--- src/rtl/cpu_pkg.sv ---
// Shared definitions for the pipeline-to-ram read front end:
// default widths, responder FSM encoding and requester port IDs.
package cpu_pkg;

  localparam int ADDR_W_DEF = 16;
  localparam int DATA_W_DEF = 8;

  // Wide enough for RAM_LATENCY up to 7.
  localparam int CNT_W = 3;

  typedef enum logic [1:0] {
    IDLE    = 2'd0,
    WAIT    = 2'd1,
    RESPOND = 2'd2
  } state_e;

  typedef enum logic {
    PORT_STAGE12 = 1'b0,
    PORT_STAGE3  = 1'b1
  } port_e;

endpackage

--- src/rtl/ram_rr_arbiter.sv ---
// Two-requester round-robin arbiter; bit i of req/grant is port ID i.
// Purely combinational: on a tie the port that did not win last time wins.
module ram_rr_arbiter
  import cpu_pkg::*;
(
  input  logic [1:0] req,
  input  port_e      last_grant,
  output logic [1:0] grant,
  output logic       valid
);

  always_comb begin
    // NOTE: every output gets a default first so no path leaves it unassigned (no latch).
    grant = 2'b00;
    case (req)
      2'b01:   grant = 2'b01;
      2'b10:   grant = 2'b10;
      2'b11:   grant = (last_grant == PORT_STAGE12) ? 2'b10 : 2'b01;
      default: grant = 2'b00;
    endcase
    valid = |grant;
  end

endmodule

--- src/rtl/ram_read_responder.sv ---
// Arbitrates stage12/stage3 read requests onto a synchronous single-port ram
// and answers each with a 4-phase read/ready handshake.
module ram_read_responder
  import cpu_pkg::*;
#(
  parameter int ADDR_W      = ADDR_W_DEF,
  parameter int DATA_W      = DATA_W_DEF,
  parameter int RAM_LATENCY = 1
) (
  input  logic              ram_clk,
  input  logic              rst,
  input  logic              stage12_read,
  input  logic [ADDR_W-1:0] stage12_read_address,
  output logic              stage12_read_ready,
  output logic [DATA_W-1:0] stage12_read_data_out,
  input  logic              stage3_read,
  input  logic [ADDR_W-1:0] stage3_read_address,
  output logic              stage3_read_ready,
  output logic [DATA_W-1:0] stage3_read_data_out,
  output logic              mem_write_enable,
  output logic [ADDR_W-1:0] mem_address,
  input  logic [DATA_W-1:0] mem_data_out
);

  state_e           state, state_next;
  port_e            last_grant, active, grant_port;
  logic [1:0]       grant;
  logic             grant_valid;
  logic             active_read;
  logic [CNT_W-1:0] cnt;

  ram_rr_arbiter u_arbiter (
    .req        ({stage3_read, stage12_read}),
    .last_grant (last_grant),
    .grant      (grant),
    .valid      (grant_valid)
  );

  assign mem_write_enable = 1'b0;
  assign grant_port       = grant[1] ? PORT_STAGE3 : PORT_STAGE12;
  assign active_read      = (active == PORT_STAGE12) ? stage12_read : stage3_read;

  always_ff @(posedge ram_clk or posedge rst) begin
    // NOTE: sequential state uses non-blocking assignments so every register samples pre-edge values.
    if (rst) state <= IDLE;
    else     state <= state_next;
  end

  always_comb begin
    state_next = state;
    case (state)
      IDLE:    if (grant_valid) state_next = WAIT;
      WAIT:    if (cnt == '0)   state_next = RESPOND;
      RESPOND: if (!active_read) state_next = IDLE;
      default: state_next = IDLE;
    endcase
  end

  // The counter is loaded at grant and reaches zero once RAM_LATENCY edges
  // have passed with mem_address stable; the following edge captures data.
  always_ff @(posedge ram_clk or posedge rst) begin
    if (rst) begin
      last_grant            <= PORT_STAGE3;
      active                <= PORT_STAGE12;
      cnt                   <= '0;
      mem_address           <= '0;
      stage12_read_ready    <= 1'b0;
      stage3_read_ready     <= 1'b0;
      stage12_read_data_out <= '0;
      stage3_read_data_out  <= '0;
    end else begin
      case (state)
        IDLE: if (grant_valid) begin
          active      <= grant_port;
          last_grant  <= grant_port;
          mem_address <= grant[1] ? stage3_read_address : stage12_read_address;
          cnt         <= CNT_W'(RAM_LATENCY);
        end
        WAIT: begin
          if (cnt == '0) begin
            if (active == PORT_STAGE12) begin
              stage12_read_data_out <= mem_data_out;
              stage12_read_ready    <= 1'b1;
            end else begin
              stage3_read_data_out  <= mem_data_out;
              stage3_read_ready     <= 1'b1;
            end
          end else begin
            cnt <= cnt - 1'b1;
          end
        end
        RESPOND: if (!active_read) begin
          stage12_read_ready <= 1'b0;
          stage3_read_ready  <= 1'b0;
        end
        default: ;
      endcase
    end
  end

endmodule

--- config.mk ---
export PLATFORM = asap7
export DESIGN_NAME = ram_read_responder
export DESIGN_NICKNAME = d
export VERILOG_FILES = /design/src/rtl/cpu_pkg.sv /design/src/rtl/ram_rr_arbiter.sv /design/src/rtl/ram_read_responder.sv
export SDC_FILE = /design/constraint.sdc
export NUM_CORES = 1
export LEC_CHECK = 0
export ABC_AREA = 0
export BUFFER_PORTS_ARGS = -buffer_cell BUFx2_ASAP7_75t_R
export CAP_MARGIN = 20
export CORE_UTILIZATION = 40
export CORNER = TC
export CTS_CLUSTER_DIAMETER = 20
export DETAILED_ROUTE_END_ITERATION = 10
export PLACE_DENSITY = 0.7
export SYNTH_ARGS = -nofsm -noshare
export SYNTH_HDL_FRONTEND = slang
export SYNTH_SLANG_ARGS = --single-unit
--- constraint.sdc ---
# times in ps, capacitances in fF
create_clock -name ram_clk -period 660 [get_ports ram_clk]
set_input_delay 165 -clock ram_clk [delete_from_list [all_inputs] [get_ports ram_clk]]
set_output_delay 165 -clock ram_clk [all_outputs]
set_load 1 [all_outputs]
After elaboration in Yosys (flattened, before gate mapping). Cells that the tools add are included.

Memory bits (writable): 0. Memory bits (read-only): 0. Latch bits: 0. Bits in registers: 41. Memories: 0. Logic and storage cells: 53. Input bits: 44.

Eq/ne operators: 11. Add/sub/neg operators: 1. Magnitude comparators: 0. Reductions and logical operators: 12. Shifts and indexed selects: 0. Bitwise gates (word level): 1. Muxes and demuxes: 19. Multiply operators: 0. Div/mod/pow operators: 0.

Operators with widths (count): $mux W16 (1); $ne A2 B2 Y1 const B (6); $pmux W2 S3 (2); $reduce_and A3 Y1 (4); $mux W2 (4); $reduce_and A4 Y1 (2); $mux W1 (7); $eq A2 B2 Y1 const B (3); $mux W3 (2); $pmux W3 S2 (1); $eq A2 B1 Y1 const B (2); $pmux W1 S2 (2); $reduce_bool A2 Y1 (2); $logic_not A3 Y1 (1); $sub A3 B1 Y3 const B (1); $logic_not A2 Y1 (1); $reduce_and A2 Y1 (1); $reduce_or A2 Y1 (1); $not A1 Y1 (1).

Longest topological paths before layout. Gate-level depths: netlist of run 1.

Depth after elaboration: 5. Mapped depth: 6. Gate-level depth less buffers: 4.

Hierarchy. A second synthesis of run 1 with hierarchy kept.

Cell total of the unflattened synthesis: 225. Area, all modules: 31.114 µm².

By module, submodules not included: ram_read_responder (cells an instance 221, area an instance 30.720 µm², sequential area each 15.542 µm², instances 1); ram_rr_arbiter (cells an instance 4, area an instance 0.394 µm², sequential area each 0.000 µm², instances 1).

Worst setup path after synthesis of run 1. Ideal clock, no wire load.

Path kind: input-to-reg. Start: in stage12_read. End: reg mem_address[0]. Path slack: 359.5 ps. Arrival time: 281.7 ps. Cell stages on the path: 5. Path buffers: 1. Required time: 641.2 ps. Cell sequence: INVx1 -> OA21x2 -> BUFx2 -> AO21x1 -> OA22x2.

Cells in the longest elaborated chain, start to end: 4. Elaborated cells on any way between the ends: 7.

Ends and longest elaborated chain: start, declared (line ram_read_responder.sv:12) `input logic stage12_read,`; $eq A2 B2 Y1 / $eq A2 B1 Y1 (equally long branches) (line ram_rr_arbiter.sv:15) `case (req)`; $pmux W2 S3 * (line ram_rr_arbiter.sv:15); $reduce_or A2 Y1 (line ram_rr_arbiter.sv:21) `valid = |grant;`; $reduce_and A2 Y1 (no line); end signal, assigned (line ram_read_responder.sv:76) `mem_address <= grant[1] ? stage3_read_address : stage12_read_address;`; end, declared (line ram_read_responder.sv:21) `output logic [ADDR_W-1:0] mem_address,`.

Mark *: on every way between the ends. The rest lies on a longest branch, timed or not. A chain may end at the register's enable or synchronous reset.

Worst setup path in the final report of run 1.
Start: reg stage3_read_data_out[5]. End: out stage3_read_data_out[5].

RTL lines: start, declared (line ram_read_responder.sv:19) `output logic [DATA_W-1:0] stage3_read_data_out,`; start signal, assigned (line ram_read_responder.sv:85) `stage3_read_data_out <= mem_data_out;`.

No word-level cell between the ends.

==> results of run 1 <==
metal layers:
metal | up-vias | track usage, % | wire length [um] | share of wire, %
M1 | 837 | - | - | -
M2 | 1133 | 13.2 | 212 | 37
M3 | 144 | 11.8 | 249 | 43
M4 | 34 | 4.72 | 90 | 16
M5 | 0 | 2.48 | 26 | 4.5
M6 | 0 | 0 | 0 | 0
M7 | - | 0 | 0 | 0
state kept, by name, indices dropped and copies added, names as in the netlist:
name	count
mem_address	16
stage12_read_data_out	8
stage3_read_data_out	8
cnt	3
state	2
active	1
last_grant	1
stage12_read_ready	1
stage3_read_ready	1
final timing paths:
| kind | endpoint | slack (ps) | from |
|---|---|---|---|
| worst min-delay path | stage12_read_ready$_DFFE_PP0P_ | 55 | stage12_read_ready$_DFFE_PP0P_ |
| max in group asynchronous | mem_address[2]$_DFFE_PP0P_ | 404 | rst |
| worst max register to register | stage3_read_data_out[4]$_DFFE_PP0P_ | 371 | cnt[0]$_DFFE_PP0P_ |
| min in group asynchronous | stage3_read_data_out[2]$_DFFE_PP0P_ | 147 | rst |
| worst max-delay path | stage3_read_data_out[5] | 333 | stage3_read_data_out[5]$_DFFE_PP0P_ |
| worst min register to register | stage12_read_ready$_DFFE_PP0P_ | 55 | stage12_read_ready$_DFFE_PP0P_ |
critical path, delay by kind of cell (launching register included):
family | cells | cell delay, ps
buffers and inverters | 2 | 34
flip-flops | 1 | 75
stage by stage:
stage          cell area, um2  setup WS [ps]
2_1_floorplan            31.8            337
3_3_place_gp             38.0            328
3_5_place_dp             38.0            325
4_1_cts                  38.7            331
5_1_grt                  38.7            325
6_report                 38.7            333
Yosys cell counts:
cell type / n
AND4x2: 1
AO22x1: 1
NAND3x1: 1
AND3x1: 2
TIEHIx1: 1
OR4x1: 2
NAND2x2: 2
OA21x2: 19
BUFx12f: 2
OA22x2: 16
AND2x2: 19
NOR3x1: 1
DFFASRHQNx1: 41
OAI21x1: 6
BUFx2: 5
AOI21x1: 1
OR3x1: 2
TIELOx1: 1
AO21x1: 20
NAND2x1: 16
BUFx3: 1
BUFx6f: 2
INVx1: 42
area by class of cell:
class                           instances  area share [%]
Sequential cell                        41            40.1
Clock inverter                          1           0.188
Timing Repair Buffer                   78            14.7
Inverter                               42            4.74
Multi-Input combinational cell        109            29.2
Tap cell                               62            4.67
Tie cell                               42            4.74
Clock buffer                            7            1.58
kinds of logic (layout without fill, tap and decap cells):
group                  Yosys count  in the layout  synth area share, %
AND/OR/NAND/NOR                 46             46                 14.5
other                            2             42                0.291
AO/OA/AOI/OAI                   63             63                 23.2
buffers and inverters           52            128                 10.3
flip-flops                      41             41                 51.7
power by group through the flow:
| stage | Clock [mW] | Combinational (mW) | Sequential [mW] |
|---|---|---|---|
| CTS | 0.0386 | 0.180 | 0.149 |
| detailed placement | 0 | 0.180 | 0.152 |
| global route | 0.0407 | 0.189 | 0.152 |
| global placement | 0 | 0.179 | 0.152 |
| finish | 0.0378 | 0.179 | 0.149 |
| floorplan | 0 | 0.141 | 0.150 |
placed cells by master, fill, tap and decap left out, drive strengths merged:
master	n
BUF	85
INV	43
DFFASRHQN	41
TIEHI	41
AO21	20
AND2	19
OA21	19
NAND2	18
OA22	16
OAI21	6
OR4	2
AND3	2
OR3	2
NAND3	1
NOR3	1
AOI21	1
AND4	1
AO22	1
TIELO	1
==> run summary, run 1 <==
GPL Wtd Cong: 0.528
WL/cell: 1.52 um
worst slew pin tran: 170 ps
LEAKAGE: 23.8 nW
Non-Filler Instances: 382
library cells used by synthesis: 23
Cell Area, Synth: 30.0 um2
CP Launch Type: flip-flop
CTS Buffer Depth: 2
area leader, netlist: DFFASRHQNx1
diode count: 0
clk slew on worst S/H paths: 37 ps
Initial Util: 41.6%
Crit Path Max Fanout: 2
Vias: 2148
detailed placement HPWL: 439 um
outcome: finished clean
Final Cycle Share: 49.5%
maximum clock rate: 3.06 GHz
slowest stage delay, CP: 75 ps
vias in the first global route: 2105
final setup vio count: 0
CTS tree: built
final setup TNS: 0 ps
Int Power: 0.239 mW
WP data arrival: 162 ps
Final Hold Viols: 0
final WL: 579 um
worst-path cell chain: INVx1 > BUFx2
Final min period: 327 ps
Sequential Area: 15.5 um2
Clock power frac: 10.3%
hold_buf cts: 0
Yosys top cell area share: 51.7%
critical path class: reg2out
Worst Hold Class: reg2reg
I/O Buffers: 77
GRT Overall Usage: 6.49%
RSZ-0062 raised after global routing: no
Syn Area/Cell: 0.147 um2
Remaining DRCs: 0
share of cells above drive strength 1: 44.7%
total gr overflow: 0
drt first-iter violations: 20
Seq/Total Area, Yosys: 51.7%
max-slew violation count: 0
Post-Syn Instances: 204
CP endpoint kind: primary output
Reg power frac: 40.8%
CTS buffer count: 5
total power: 0.366 mW
io pins: 79
Pre-antenna DRT Iters: 2
Num Clock Sinks: 41
core area: 72.3 um2
Die ar.: 114 um2
Sw Share: 34.5%
Final #Nets: 363
worst-skew pair later-pin latency: 53 ps
via/cell ratio: 5.62
Root Driver: BUFx2
chip height: 10.7 um
Critical Path Slowest Stage Cell: DFFASRHQNx1
worst vdd ir: 1.78 mV
Max Cap Viol: 0
cell row count: 31
PostCTS Resize Cnt: 0
hold path cells: 1
global-route wire length before repair: 945 um
Min Hold Slack: 55.5 ps
Syn. warnings: 1
pwr dens: 9450 nW/um2
Finished Core Util: 53.5%
Worst EP required: 495 ps
Die Width: 10.7 um
R2R depth: 4
H-Tree Depth: 2
multi-input combinational cell area: 11.3 um2
P&R area growth vs syn: 28.9%
Setup Buffers After CTS: 0
Final ANT Viol Nets: 0
top cells by area, synth: DFFASRHQNx1 (52%), OA22x2 (7.8%), OA21x2 (6.5%)
Slew Limit Headroom: 46.7%
#FFs+latches synth: 41
P_sw: 0.126 mW
clk_skew: 5.36 ps
FILL cells: 418
largest net degree at the start of global routing: 23
Placed Cells: 374
combinational share of power: 48.9%
No activity file was read; power rests on OpenSTA's default activity.
==> run 2, diff against run 1 <==
PLACE_DENSITY = 0.73   (was 0.7)
clock period = 280 ps   (was 660 ps; I/O delays follow)
==> run summary, run 2 (synthesis gave the netlist of run 1 again) <==
Final ANT Viol Nets: 0
pwr dens: 22600 nW/um2
Largest register FFs: 16
CTS tree: built
outcome: finished clean
R2R setup slack: 32 ps
global-route wire length before repair: 1010 um
Initial Util: 41.6%
clk_skew: 5.24 ps
RSZ-0062 raised after global routing: no
Num Clock Sinks: 41
clk slew on worst S/H paths: 39 ps
worst-skew pair later-pin latency: 55 ps
vias in the first global route: 2138
CTS buffer count: 5
PostCTS Resize Cnt: 0
max-slew violation count: 0
Vias: 2182
design area: 39.2 um2
chip height: 10.7 um
Worst EP required: 321 ps
worst r2r src: cnt[1]$_DFFE_PP0P_
Remaining DRCs: 0
total power: 0.887 mW
worst slew pin tran: 125 ps
DP Area: 38.4 um2
Final Cycle Share: 88.7%
R2R depth: 5
total gr overflow: 0
hold_buf cts: 0
Crit Path Max Fanout: 17
Final min period: 248 ps
WP data arrival: 289 ps
Min Hold Slack: 26.5 ps
biggest regs: mem_address (16), stage12_read_data_out (8), stage3_read_data_out (8)
final WL: 608 um
critical path class: reg2reg
Placed Cells: 378
share of cells above drive strength 1: 45.4%
CTS Buffer Depth: 2
cell row count: 31
Pre-antenna DRT Iters: 3
io pins: 79
Non-Filler Instances: 386
worst vdd ir: 4.76 mV
Die ar.: 114 um2
Final #Nets: 367
H-Tree Depth: 2
P&R area growth vs syn: 30.6%
LEAKAGE: 24.7 nW
Reg with most FFs: mem_address
via/cell ratio: 5.65
setup ws final: 31.7 ps
GRT Overall Usage: 6.87%
maximum clock rate: 4.03 GHz
most common cell after layout, fill and taps aside: BUFx2
final setup TNS: 0 ps
Final Hold Viols: 0
Worst Hold Class: in2async
WL/cell: 1.58 um
commonest cells after routing, fill and taps aside: BUFx2 (82), INVx1 (42), DFFASRHQNx1 (41), TIEHIx1 (41), AO21x1 (20)
Setup Buffers After CTS: 0
Die Width: 10.7 um
Slew Limit Headroom: 61.0%
Place WS: 39.7 ps
diode count: 0
CP Launch Type: flip-flop
drt first-iter violations: 19
core area: 72.3 um2
I/O Buffers: 77
Crit Reg-Reg Endpoint: stage3_read_data_out[0]$_DFFE_PP0P_
Finished Core Util: 54.3%
CP endpoint kind: flip-flop
Root Driver: BUFx2
largest net degree at the start of global routing: 23
GPL Wtd Cong: 0.533
final setup vio count: 0
detailed placement HPWL: 469 um
Max Cap Viol: 0
run 2: area by class of cell:
type | instances | area, um2
clock buffers | 7 | 0.773
clock inverters | 1 | 0.0875
fillers | 394 | 33.1
inverters | 42 | 1.84
multi-input cells | 109 | 11.3
flip-flops and latches | 41 | 15.5
well taps | 62 | 1.81
tie cells | 42 | 1.84
repair buffers | 82 | 6.05
run 2: worst max path at each step:
stage                       startpoint                                   end  slack [ps]
finish              cnt[1]$_DFFE_PP0P_   stage3_read_data_out[0]$_DFFE_PP0P_          32
CTS                 cnt[1]$_DFFE_PP0P_  stage12_read_data_out[1]$_DFFE_PP0P_          32
global placement          stage12_read           mem_address[13]$_DFFE_PP0P_          40
detailed placement        stage12_read            mem_address[4]$_DFFE_PP0P_          40
floorplan           cnt[0]$_DFFE_PP0P_  stage12_read_data_out[3]$_DFFE_PP0P_          50
global route        cnt[1]$_DFFE_PP0P_   stage3_read_data_out[0]$_DFFE_PP0P_          23
run 2: power by group:
| group | switching, mW | internal [mW] | total [mW] |
|---|---|---|---|
| Sequential | 0.0556 | 0.298 | 0.353 |
| Combinational | 0.191 | 0.234 | 0.425 |
| Clock | 0.0594 | 0.0498 | 0.109 |
| Total | 0.306 | 0.582 | 0.887 |
run 2: routing by layer:
layer / share of wire (%) / routed length, um / global-route usage [%]
M4: 15 / 91 / 4.51
M7: 0 / 0 / 0
M2: 36 / 220 / 14.9
M5: 4.4 / 27 / 2.44
M3: 44 / 269 / 12.3
M6: 0 / 0 / 0
run 2: critical path: stages, from the launching register on:
cell and delay, ps:
DFFASRHQNx1 86, NAND3x1 22, OR4x1 42, BUFx3 37, NAND2x1 19, OA21x2 24
==> run 3, diff against run 2 <==
CTS_BUF_LIST = BUFx4_ASAP7_75t_R BUFx8_ASAP7_75t_R   (was default)
==> run summary, run 3 (synthesis gave the netlist of run 1 again) <==
outcome: finished clean
clk_skew: 3.43 ps
Max Cap Viol: 0
vias in the first global route: 2143
Vias: 2236
final WL: 614 um
CP endpoint kind: flip-flop
FILL cells: 396
Crit Reg-Reg Endpoint: stage3_read_data_out[0]$_DFFE_PP0P_
RSZ-0062 raised after global routing: no
worst-skew pair later-pin latency: 57 ps
R2R setup slack: 35 ps
global-route wire length before repair: 1010 um
CP bufs+invs: 1
Final ANT Viol Nets: 0
final setup vio count: 0
Crit Path Max Fanout: 17
CTS Buffer Depth: 2
maximum clock rate: 4.08 GHz
critical path class: reg2reg
total gr overflow: 0
H-Tree Depth: 2
largest net degree at the start of global routing: 23
GPL Wtd Cong: 0.533
biggest regs: mem_address (16), stage12_read_data_out (8), stage3_read_data_out (8)
CP Launch Type: flip-flop
Num Clock Sinks: 41
core area: 72.3 um2
CP Depth: 5
CP endpoint: stage3_read_data_out[0]$_DFFE_PP0P_
share of cells above drive strength 1: 45.4%
R2R depth: 5
GRT Overall Usage: 6.91%
Die ar.: 114 um2
Final Hold Viols: 0
Final #Nets: 367
Final min period: 245 ps
WL/cell: 1.59 um
diode count: 0
max-slew violation count: 0
Sequential Area: 15.5 um2
WP data arrival: 286 ps
clk slew on worst S/H paths: 25 ps
worst r2r src: cnt[1]$_DFFE_PP0P_
I/O Buffers: 77
chip height: 10.7 um
Pre-antenna DRT Iters: 3
P&R area growth vs syn: 30.1%
Worst EP required: 321 ps
Largest register FFs: 16
Placed Cells: 378
crit-path leading delay family: simple AND/OR/NAND/NOR gates
LEAKAGE: 24.5 nW
Non-Filler Instances: 386
Remaining DRCs: 0
slowest stage delay, CP: 82 ps
CP startpoint: cnt[1]$_DFFE_PP0P_
worst-path cell chain: NAND3x1 > OR4x1 > BUFx3 > NAND2x1 > OA21x2
hold_buf cts: 0
commonest cells after routing, fill and taps aside: BUFx2 (77), INVx1 (42), DFFASRHQNx1 (41), TIEHIx1 (41), AO21x1 (20)
Reg with most FFs: mem_address
io pins: 79
via/cell ratio: 5.79
detailed placement HPWL: 469 um
final setup TNS: 0 ps
worst slew pin tran: 123 ps
CTS tree: built
cell row count: 31
drt first-iter violations: 18
multi-input combinational cell area: 11.3 um2
worst vdd ir: 4.76 mV
Initial Util: 41.6%
pwr dens: 22400 nW/um2
Slew Limit Headroom: 61.5%
Worst Hold Class: in2async
PostCTS Resize Cnt: 0
Critical Path Slowest Stage Cell: DFFASRHQNx1
Root Driver: BUFx4
CTS buffer count: 5
Die Width: 10.7 um
Final Cycle Share: 87.6%
Setup Buffers After CTS: 0
most common cell after layout, fill and taps aside: BUFx2
## run 3: cell count changes in the layout (fill, tap and decap cells not counted), sizes merged
cell	before	now
BUF	89	87
INV	43	45
## run 3: worst register-to-register path, stage by stage (launching register included)
cell and delay, ps:
DFFASRHQNx1 82, NAND3x1 23, OR4x1 42, BUFx3 38
NAND2x1 22, OA21x2 24
## run 3: cell type report
| type | instances | area share [%] |
|---|---|---|
| clock buffer | 5 | 1.30 |
| clock inverter | 3 | 0.522 |
| inverter | 42 | 4.70 |
| multi-input combinational | 109 | 28.9 |
| sequential | 41 | 39.7 |
| tap | 62 | 4.62 |
| tie | 42 | 4.70 |
| timing repair buffer | 82 | 15.5 |
## run 3: power breakdown
part / internal, mW / switching [mW]
clock network: 0.0360 / 0.0595
logic: 0.234 / 0.191
registers: 0.299 / 0.0555
## run 3: worst min path at each step
stage                                   startpoint                             end  slack [ps]  depth (start not counted)
floorplan           stage12_read_ready$_DFFE_PP0P_  stage12_read_ready$_DFFE_PP0P_          55                          1
global placement    stage12_read_ready$_DFFE_PP0P_  stage12_read_ready$_DFFE_PP0P_          59                          1
detailed placement  stage12_read_ready$_DFFE_PP0P_  stage12_read_ready$_DFFE_PP0P_          58                          1
CTS                                            rst      mem_address[5]$_DFFE_PP0P_          30                          2
global route                                   rst      mem_address[5]$_DFFE_PP0P_          31                          2
finish                                         rst      mem_address[5]$_DFFE_PP0P_          29                          2
## run 3: per-stage QoR
stage / util [%] / instance area (um2) / total power [mW] / setup slack [ps] / hold WS (ps)
after floorplan: - / 31.8 / 0.684 / 50.0 / 54.7
after global placement: 53.1 / 38.4 / 0.781 / 40.1 / 58.8
after detailed placement: 53.1 / 38.4 / 0.787 / 39.7 / 58.5
after CTS: 54.1 / 39.1 / 0.880 / 34.8 / 30.3
after global routing: 54.1 / 39.1 / 0.910 / 25.9 / 31.3
final: 54.1 / 39.1 / 0.875 / 34.7 / 28.9
## run 3: metal layers
layer	track usage, %	routed length, um
M7	0	0
M6	0	0
M5	2.55	28
M4	4.51	94
M3	12.4	273
M2	14.9	217
